[config.mk]
export PLATFORM = asap7
export DESIGN_NAME = write_sm
export DESIGN_NICKNAME = d
export VERILOG_FILES = /design/src/rtl/write_sm.sv
export SDC_FILE = /design/constraint.sdc
export NUM_CORES = 1
export LEC_CHECK = 0
export BUFFER_PORTS_ARGS = -buffer_cell BUFx2_ASAP7_75t_R
export CAP_MARGIN = 10
export CORE_ASPECT_RATIO = 1.25
export CORE_UTILIZATION = 45
export CORNER = BC
export DETAILED_ROUTE_END_ITERATION = 10
export PLACE_DENSITY = 0.74
export SLEW_MARGIN = 20
export SYNTH_ARGS = -nofsm -noshare
export SYNTH_HDL_FRONTEND = slang
export SYNTH_SLANG_ARGS = --single-unit
[constraint.sdc]
# times in ps, capacitances in fF
create_clock -name clk -period 280 [get_ports clk]
set_input_delay 56 -clock clk [delete_from_list [all_inputs] [get_ports clk]]
set_output_delay 56 -clock clk [all_outputs]
set_load 0.5 [all_outputs]
[src/rtl/write_sm.sv]
// -----------------------------------------------------------------------------
// write_sm
//   Transmit side of the handshake/read/done word transfer. A local producer
//   pushes words into a small FIFO. The state machine presents the words one at
//   a time on tx_data with handshake high, waits for a read pulse, and then
//   holds handshake low for GAP cycles before it presents the next word.
//
//   Transfer protocol: handshake = 1 means tx_data holds a valid word and the
//   word is waiting for the receiver. A word is consumed on the rising edge
//   where read = 1 while handshake = 1. tx_data is stable for as long as
//   handshake stays high. If read does not arrive within TIMEOUT cycles, the
//   word is dropped instead. A read that arrives while handshake is low is a
//   protocol error.
//
// Ports
//   clk, reset       system clock; synchronous active-high reset
//   wr_en, wr_data   producer write strobe and word (ignored while full)
//   full, empty      FIFO holds DEPTH / 0 words
//   level            FIFO occupancy, not counting the word in flight
//   read             receiver acknowledge pulse
//   handshake        tx_data valid, awaiting read
//   tx_data          word in flight
//   sent             1-cycle pulse per acknowledged word
//   timeout_err      1-cycle pulse per word dropped on timeout
//   proto_err        sticky: read seen outside PRESENT
//   state_o          current FSM state (debug observation)
// -----------------------------------------------------------------------------
module write_sm #(
   parameter int DATA_W  = 16,
   parameter int DEPTH   = 4,
   parameter int GAP     = 2,
   parameter int TIMEOUT = 255
) (
   input  logic                      clk,
   input  logic                      reset,
   input  logic                      wr_en,
   input  logic [DATA_W-1:0]         wr_data,
   output logic                      full,
   output logic                      empty,
   output logic [$clog2(DEPTH):0]    level,
   input  logic                      read,
   output logic                      handshake,
   output logic [DATA_W-1:0]         tx_data,
   output logic                      sent,
   output logic                      timeout_err,
   output logic                      proto_err,
   output logic [1:0]                state_o
);

   localparam int AW = $clog2(DEPTH);
   localparam int CW = AW + 1;
   localparam int GW = $clog2(GAP + 1);
   // With TIMEOUT = 0 the counter is never used; keep it 1 bit wide.
   localparam int TW = (TIMEOUT > 0) ? $clog2(TIMEOUT + 1) : 1;

   typedef enum logic [1:0] {
      S_IDLE    = 2'd0,
      S_PRESENT = 2'd1,
      S_GAP     = 2'd2
   } state_t;

   state_t              state_q, state_d;
   logic [DATA_W-1:0]   mem_q [DEPTH];
   logic [AW-1:0]       wr_ptr_q, rd_ptr_q;
   logic [CW-1:0]       count_q;
   logic [GW-1:0]       gap_q, gap_d;
   logic [TW-1:0]       tcnt_q, tcnt_d;
   logic                hs_q, hs_d;
   logic [DATA_W-1:0]   tx_q, tx_d;
   logic                sent_q, sent_d;
   logic                terr_q, terr_d;
   logic                perr_q, perr_d;
   logic                push, pop;

   assign full        = (count_q == CW'(DEPTH));
   assign empty       = (count_q == '0);
   assign level       = count_q;
   assign handshake   = hs_q;
   assign tx_data     = tx_q;
   assign sent        = sent_q;
   assign timeout_err = terr_q;
   assign proto_err   = perr_q;
   assign state_o     = state_q;

   always_comb begin
      // full is taken from the registered count, so a write into a full FIFO
      // is dropped even when a pop happens on the same edge.
      push    = wr_en && !full;
      pop     = 1'b0;
      state_d = state_q;
      gap_d   = gap_q;
      tcnt_d  = tcnt_q;
      hs_d    = hs_q;
      tx_d    = tx_q;
      sent_d  = 1'b0;
      terr_d  = 1'b0;
      perr_d  = perr_q | (read && (state_q != S_PRESENT));

      case (state_q)
         S_IDLE: begin
            if (!empty) pop = 1'b1;
         end
         S_PRESENT: begin
            // read takes priority over a timeout that expires on the same edge.
            if (read) begin
               hs_d    = 1'b0;
               sent_d  = 1'b1;
               gap_d   = GW'(GAP);
               state_d = S_GAP;
            end else if (TIMEOUT != 0) begin
               tcnt_d = tcnt_q + TW'(1);
               if (tcnt_d == TW'(TIMEOUT)) begin
                  hs_d    = 1'b0;
                  terr_d  = 1'b1;
                  gap_d   = GW'(GAP);
                  state_d = S_GAP;
               end
            end
         end
         S_GAP: begin
            gap_d = gap_q - GW'(1);
            // On the last gap cycle, go straight to the next word when one is
            // queued. This keeps the low time between words at exactly GAP.
            if (gap_q <= GW'(1)) begin
               if (!empty) pop = 1'b1;
               else        state_d = S_IDLE;
            end
         end
         default: state_d = S_IDLE;
      endcase

      if (pop) begin
         tx_d    = mem_q[rd_ptr_q];
         hs_d    = 1'b1;
         tcnt_d  = '0;
         state_d = S_PRESENT;
      end
   end

   always_ff @(posedge clk) begin
      if (reset) begin
         state_q  <= S_IDLE;
         wr_ptr_q <= '0;
         rd_ptr_q <= '0;
         count_q  <= '0;
         gap_q    <= '0;
         tcnt_q   <= '0;
         hs_q     <= 1'b0;
         tx_q     <= '0;
         sent_q   <= 1'b0;
         terr_q   <= 1'b0;
         perr_q   <= 1'b0;
      end else begin
         state_q  <= state_d;
         wr_ptr_q <= wr_ptr_q + AW'(push);
         rd_ptr_q <= rd_ptr_q + AW'(pop);
         count_q  <= count_q + CW'(push) - CW'(pop);
         gap_q    <= gap_d;
         tcnt_q   <= tcnt_d;
         hs_q     <= hs_d;
         tx_q     <= tx_d;
         sent_q   <= sent_d;
         terr_q   <= terr_d;
         perr_q   <= perr_d;
      end
   end

   // Storage is not reset; the pointers and the count define which entries hold data.
   always_ff @(posedge clk) begin
      if (!reset && push) mem_q[wr_ptr_q] <= wr_data;
   end

endmodule

==> out/results.ini, run 1 <==
[worst_setup_path]
crit_family = buffers and inverters
crit_buf_inv = 3
crit_arrival_ps = 195
critPathCaptureType = output port
cp_max_fo = 19
crit_required_ps = 224
path_cells = NAND3x1, BUFx3, INVx2, BUFx2
slowest_delay_ps = 56
cp_slowest_cell = DFFHQNx1
cp-start-kind = flop
worstSetupPathType = flop to output port

[finish]
fill_cells = 788
syn2layout_area_growth_pct = 9.78
fin_nets = 621
drive_gt1_share_pct = 28.8
diodes = 0

[status]
status = completed

[route]
viasPerCell = 6.64
drtPass1Iterations = 4
drc = 0
wl_microns = 1270
drt_iter0_drc = 94
avgRoutedWirePerCell_microns = 1.79
ant_nets = 0
dr_total_vias = 4695

[synth]
yosys.area_share.simple_pct = 23.4
synth.top_cell.area_share_pct = 43.3
synthCells = 567
synth_comb_area_leader = simple AND/OR/NAND/NOR gates
synth_area_sq_um = 69.3
synth_fa_ha_area_share_pct = 0.295
synthTopCellsByArea = DFFHQNx1 43%, AND3x1 7.4%, NAND2x1 7.3%
synth_compound_area_share_pct = 20.4
ys_seq_area_share_pct = 43.3
ys_ff_latch = 103
syn-num-nets = 588
yosys.area.top_type = DFFHQNx1
synthDistinctLibCells = 31
syn_area_per_cell_sq_um = 0.122
yosysWarningCount = 1
synth-xor-area-share_pct = 1.62

[floorplanning]
die_area_sq_um = 208
die_x_microns = 13.1
core_region_area_sq_um = 152
rows = 51
io_pins = 47
initial_core_util_pct = 45.5
die_h_microns = 15.9

[place]
dp_hpwl_microns = 899
gp_congestion = 0.554
place_ws_ps = 46.6
port_buffers = 46

[timing]
slew-limit-headroom_pct = 69.6
clock_skew_ps = 3.93
worst_slew_pin_slew_ps = 97.3
finalHoldViolCount = 0
fin_crit_sh_pct = 89.7
whs_ps = 20.2
setup_ws_ps = 28.7
rsz0062_at_grt = no
min_period_ps = 251
maxClockFrequency_mhz = 3980
setup_viol = 0
setup-tns-final_ps = 0
report.final.slew_viol_count = 0

[cts]
cts_buffer_depth = 2
path_clk_slew_ps = 24
postCtsHoldBufs = 0
root_buffer = BUFx4
cts_setup_buffers = 0
cts_buffers = 9
htree_levels = 3
clk_latency_ps = 50
tritoncts = built
cts-resized-gates = 0
cts.sinks = 103

[global_route]
grt_util_all_layers_pct = 7.71
grt_overflow = 0
grt_max_degree = 36
grt_pass1_wl_microns = 2060
grt_pass1_vias = 4481

[run]
maxCapViolations = 0

[power_and_ir_drop]
power_mw = 2.67
p_leak_nw = 46.2
ir_worst_vdd_v = 0.0109
power.density_nw_per_um2 = 35100

[worst_hold_path]
min_path_type = input pin to flop

## flip-flops by register name (all words and copies together) (netlist names), 2 cells and up
name,flops
tx_data,16
gap_q,2
wr_ptr_q,2
state_o,2
rd_ptr_q,2
level,3
mem_q,64
tcnt_q,8
## stage by stage
step | utilization, % | instance area, sq um | cells
2_1_floorplan | - | 69.3 | 567
3_3_place_gp | 48.5 | 74.0 | 691
3_5_place_dp | 48.5 | 74.0 | 691
4_1_cts | 49.9 | 76.1 | 707
5_1_grt | 49.9 | 76.1 | 707
6_report | 49.9 | 76.1 | 707
## path summary, 6_finish.rpt
path | slack [ps] | to | start | depth (start not counted)
worst max-delay path | 29 | empty | level[1] | 4
worst min-delay path | 20 | sent | read | 2
worst max register to register | 47 | mem_q[0][2] | level[1] | 5
worst min register to register | 45 | mem_q[1][4] | mem_q[1][4] | 2
## synthesized netlist by cell type
master,count
NOR2x1,2
AND4x1,1
AO21x2,1
BUFx6f,2
AO21x1,54
OR3x1,38
BUFx4f,2
OA21x2,35
BUFx3,5
OR4x1,3
FAx1,1
INVx6,1
INVx1,94
NAND2x2,1
OR2x2,4
AND2x2,8
AO211x2,1
XOR2x2,3
OA211x2,34
BUFx2,30
NAND3x1,2
AOI21x1,7
XNOR2x2,4
INVx2,2
NAND2x1,58
OR5x1,4
DFFHQNx1,103
INVx4,1
OAI21x1,6
AND4x2,1
AND3x1,59
## placed cells by master, fill, tap and decap left out, types with 7 or more instances in the layout
cell	instances
DFFHQNx1	102
INVx1	94
AND3x1	59
NAND2x1	58
AO21x1	54
BUFx2	47
OR3x1	38
OA21x2	35
OA211x2	34
BUFx3	12
BUFx4	9
AND2x2	8
AOI21x1	7
## area by class of cell
type | count | area (sq um) | share of cell area, %
multi-input cells | 327 | 31.7 | 41.6
clock buffers | 14 | 1.90 | 2.49
well taps | 102 | 2.97 | 3.91
clock inverters | 2 | 0.204 | 0.268
repair buffers | 61 | 4.84 | 6.36
flip-flops and latches | 103 | 30.0 | 39.5
inverters | 98 | 4.43 | 5.83
## worst reg2reg max path, stage delays in order (launching register included)
cell	delay, ps
DFFHQNx1	58
AND2x2	27
AOI21x1	12
BUFx3	33
NAND2x1	68
AO21x1	26
## power by group
part / internal, mW / switching (mW)
registers: 0.978 / 0.156
logic: 0.635 / 0.535
clock network: 0.176 / 0.191
## routing by layer
layer	global-route usage [%]	wire length, microns	up-vias
M1	-	-	1925
M2	16.9	481	2499
M3	16.3	650	228
M4	1.57	91	43
M5	2.67	43	0
M6	0	0	0
M7	0	0	-
## cell families after synthesis
kind of cell               after synthesis
buffers and inverters                  137
DFF                                    103
adders and majority gates                1
and+or+nand+nor                        181
AOI/OAI and AO/OA                      138
xor gates and xnor gates                 7
Power figures use the tool's default switching activity.
==> inputs of run 2 (changes only) <==
--- a/config.mk
+++ b/config.mk
@@ -8,6 +8,7 @@
 export BUFFER_PORTS_ARGS = -buffer_cell BUFx2_ASAP7_75t_R
 export CAP_MARGIN = 10
 export CORE_ASPECT_RATIO = 1.25
+export CORE_MARGIN = 0.75
 export CORE_UTILIZATION = 45
 export CORNER = BC
 export DETAILED_ROUTE_END_ITERATION = 10
==> constraint.sdc (replaced) <==
# times in ps, capacitances in fF
create_clock -name clk -period 265 [get_ports clk]
set_input_delay 53 -clock clk [delete_from_list [all_inputs] [get_ports clk]]
set_output_delay 53 -clock clk [all_outputs]
set_load 0.5 [all_outputs]
==> out/results.ini, run 2 (synthesized netlist as in run 1, its figures left out) <==
[status]
status = completed

[finish]
mostFrequentLayoutCell = DFFHQNx1
fin_nets = 629  ; +1.3%
fill_cells = 801  ; +1.6%
final_cell_mix = 102 x DFFHQNx1, 94 x INVx1, 59 x AND3x1, 58 x NAND2x1, 54 x AO21x1
drive_gt1_share_pct = 29.6  ; +0.81 points
diodes = 0  ; unchanged
syn2layout_area_growth_pct = 10.2
largest_reg_flops = 64  ; unchanged
largest_register = mem_q

[cts]
cts_buffer_depth = 2  ; unchanged
postCtsHoldBufs = 0  ; unchanged
root_buffer = BUFx4
htree_levels = 3  ; unchanged
cts_buffers = 9  ; unchanged
cts.sinks = 103  ; unchanged
clk_latency_ps = 49  ; about the same
cts_setup_buffers = 0  ; unchanged
tritoncts = built
cts-resized-gates = 0  ; unchanged
path_clk_slew_ps = 22  ; about the same

[timing]
report.final.slew_viol_count = 0  ; unchanged
setup_viol = 0  ; unchanged
maxClockFrequency_mhz = 4050
worst_slew_pin_slew_ps = 94.6  ; -2.69 ps
slew-limit-headroom_pct = 70.4  ; +0.84 points
finalHoldViolCount = 0  ; unchanged
setup-tns-final_ps = 0  ; unchanged
min_period_ps = 247
setup_ws_ps = 18.0  ; -10.7 ps
rsz0062_at_grt = no
clock_skew_ps = 3.30  ; -0.630 ps
fin_crit_sh_pct = 93.2

[power_and_ir_drop]
clockPowerShare_pct = 12.3  ; -1.4 points
p_sw_uw = 918  ; +4.1%
p_leak_nw = 46.5  ; +0.69%
p_comb_share_pct = 44.7  ; +0.9 points
swShare_pct = 33.0  ; about the same
share_seq_of_total_power_pct = 43.0  ; +0.6 points
power.density_nw_per_um2 = 36400  ; +3.8%
ir_worst_vdd_v = 0.0133  ; +21%
power.internal_mw = 1.86  ; +4.2%

[worst_setup_path]
cp_max_fo = 19  ; unchanged
worstSetupPathType = flop to output port
crit_arrival_ps = 194  ; about the same
rr_worst_depth = 9  ; +4
cp-start-kind = flop
critPathCaptureType = output port
crit_required_ps = 212  ; -12 ps

[floorplanning]
die_h_microns = 15.4  ; -3.1%
die_x_microns = 12.6  ; -3.8%
initial_core_util_pct = 45.5  ; unchanged
die_area_sq_um = 194  ; -6.8%
core_region_area_sq_um = 152  ; unchanged
rows = 51  ; unchanged
io_pins = 47  ; unchanged

[worst_hold_path]
min_path_type = input pin to flop
holdPathStages = 2  ; unchanged

[route]
drtPass1Iterations = 2  ; -2
ant_nets = 0  ; unchanged
avgRoutedWirePerCell_microns = 1.75  ; -2.1%
drc = 0  ; unchanged
wl_microns = 1250  ; -1.1%
viasPerCell = 6.69  ; +0.79%
drt_iter0_drc = 136  ; +45%
dr_total_vias = 4779  ; +1.8%

[place]
dp_hpwl_microns = 885  ; -1.6%
gp_congestion = 0.570  ; +3.0%
place_ws_ps = 32.7  ; -13.9 ps
port_buffers = 46  ; unchanged

[global_route]
grt_overflow = 0  ; unchanged
grt_pass1_vias = 4468  ; -0.29%
grt_pass1_wl_microns = 2020  ; -1.8%
grt_max_degree = 28  ; -22%
grt_util_all_layers_pct = 7.95  ; +0.24 points

[run]
maxCapViolations = 0  ; unchanged

-- run 2: area by class of cell --
| class | count | area (sq um) | area share (%) |
|---|---|---|---|
| Multi-Input combinational cell | 327 | 31.7 | 41.5 |
| Sequential cell | 103 | 30.0 | 39.4 |
| Inverter | 98 | 4.43 | 5.81 |
| Tap cell | 102 | 2.97 | 3.90 |
| Timing Repair Buffer | 69 | 5.48 | 7.18 |
| Clock buffer | 13 | 1.57 | 2.06 |
| Clock inverter | 2 | 0.146 | 0.191 |
-- run 2: path summary, 6_finish.rpt --
path                                     end  slack, ps         start
worst max register to register      level[2]         35      level[1]
worst max-delay path                   empty         18      level[1]
worst min-delay path                    sent         18          read
worst min register to register  mem_q[1][15]         45  mem_q[1][15]
-- run 2: power groups by stage --
stage	registers (mW)	clock network (mW)	logic [mW]
2_1_floorplan	1.19	0	1.10
3_3_place_gp	1.22	0	1.23
3_5_place_dp	1.23	0	1.24
4_1_cts	1.20	0.344	1.25
5_1_grt	1.21	0.359	1.31
6_report	1.20	0.341	1.24
-- run 2: critical path: stages (launching register included) --
cell	delay, ps
DFFHQNx1	56
NAND3x1	26
BUFx3	27
INVx2	15
BUFx2	17
-- run 2: metal layers --
layer  wire, microns  global-route usage (%)  vias to the layer above
M1                 -                       -                     1940
M2               485                    16.9                     2590
M3               636                    17.0                      205
M4                88                    1.94                       44
M5                40                    2.62                        0
M6                 0                       0                        0
M7                 0                       0                        -
-- run 2: per-stage QoR --
| step | hold slack (ps) | instance area (sq um) | total power [mW] | std cells | utilization (%) |
|---|---|---|---|---|---|
| 6_report | 18.3 | 76.3 | 2.78 | 714 | 50.1 |
| 5_1_grt | 16.3 | 76.3 | 2.88 | 714 | 50.1 |
| 4_1_cts | 16.7 | 76.3 | 2.79 | 714 | 50.1 |
| 3_5_place_dp | 44.6 | 74.6 | 2.46 | 699 | 49.0 |
| 3_3_place_gp | 44.5 | 74.6 | 2.45 | 699 | 49.0 |
| 2_1_floorplan | 43.4 | 69.3 | 2.29 | 567 | - |
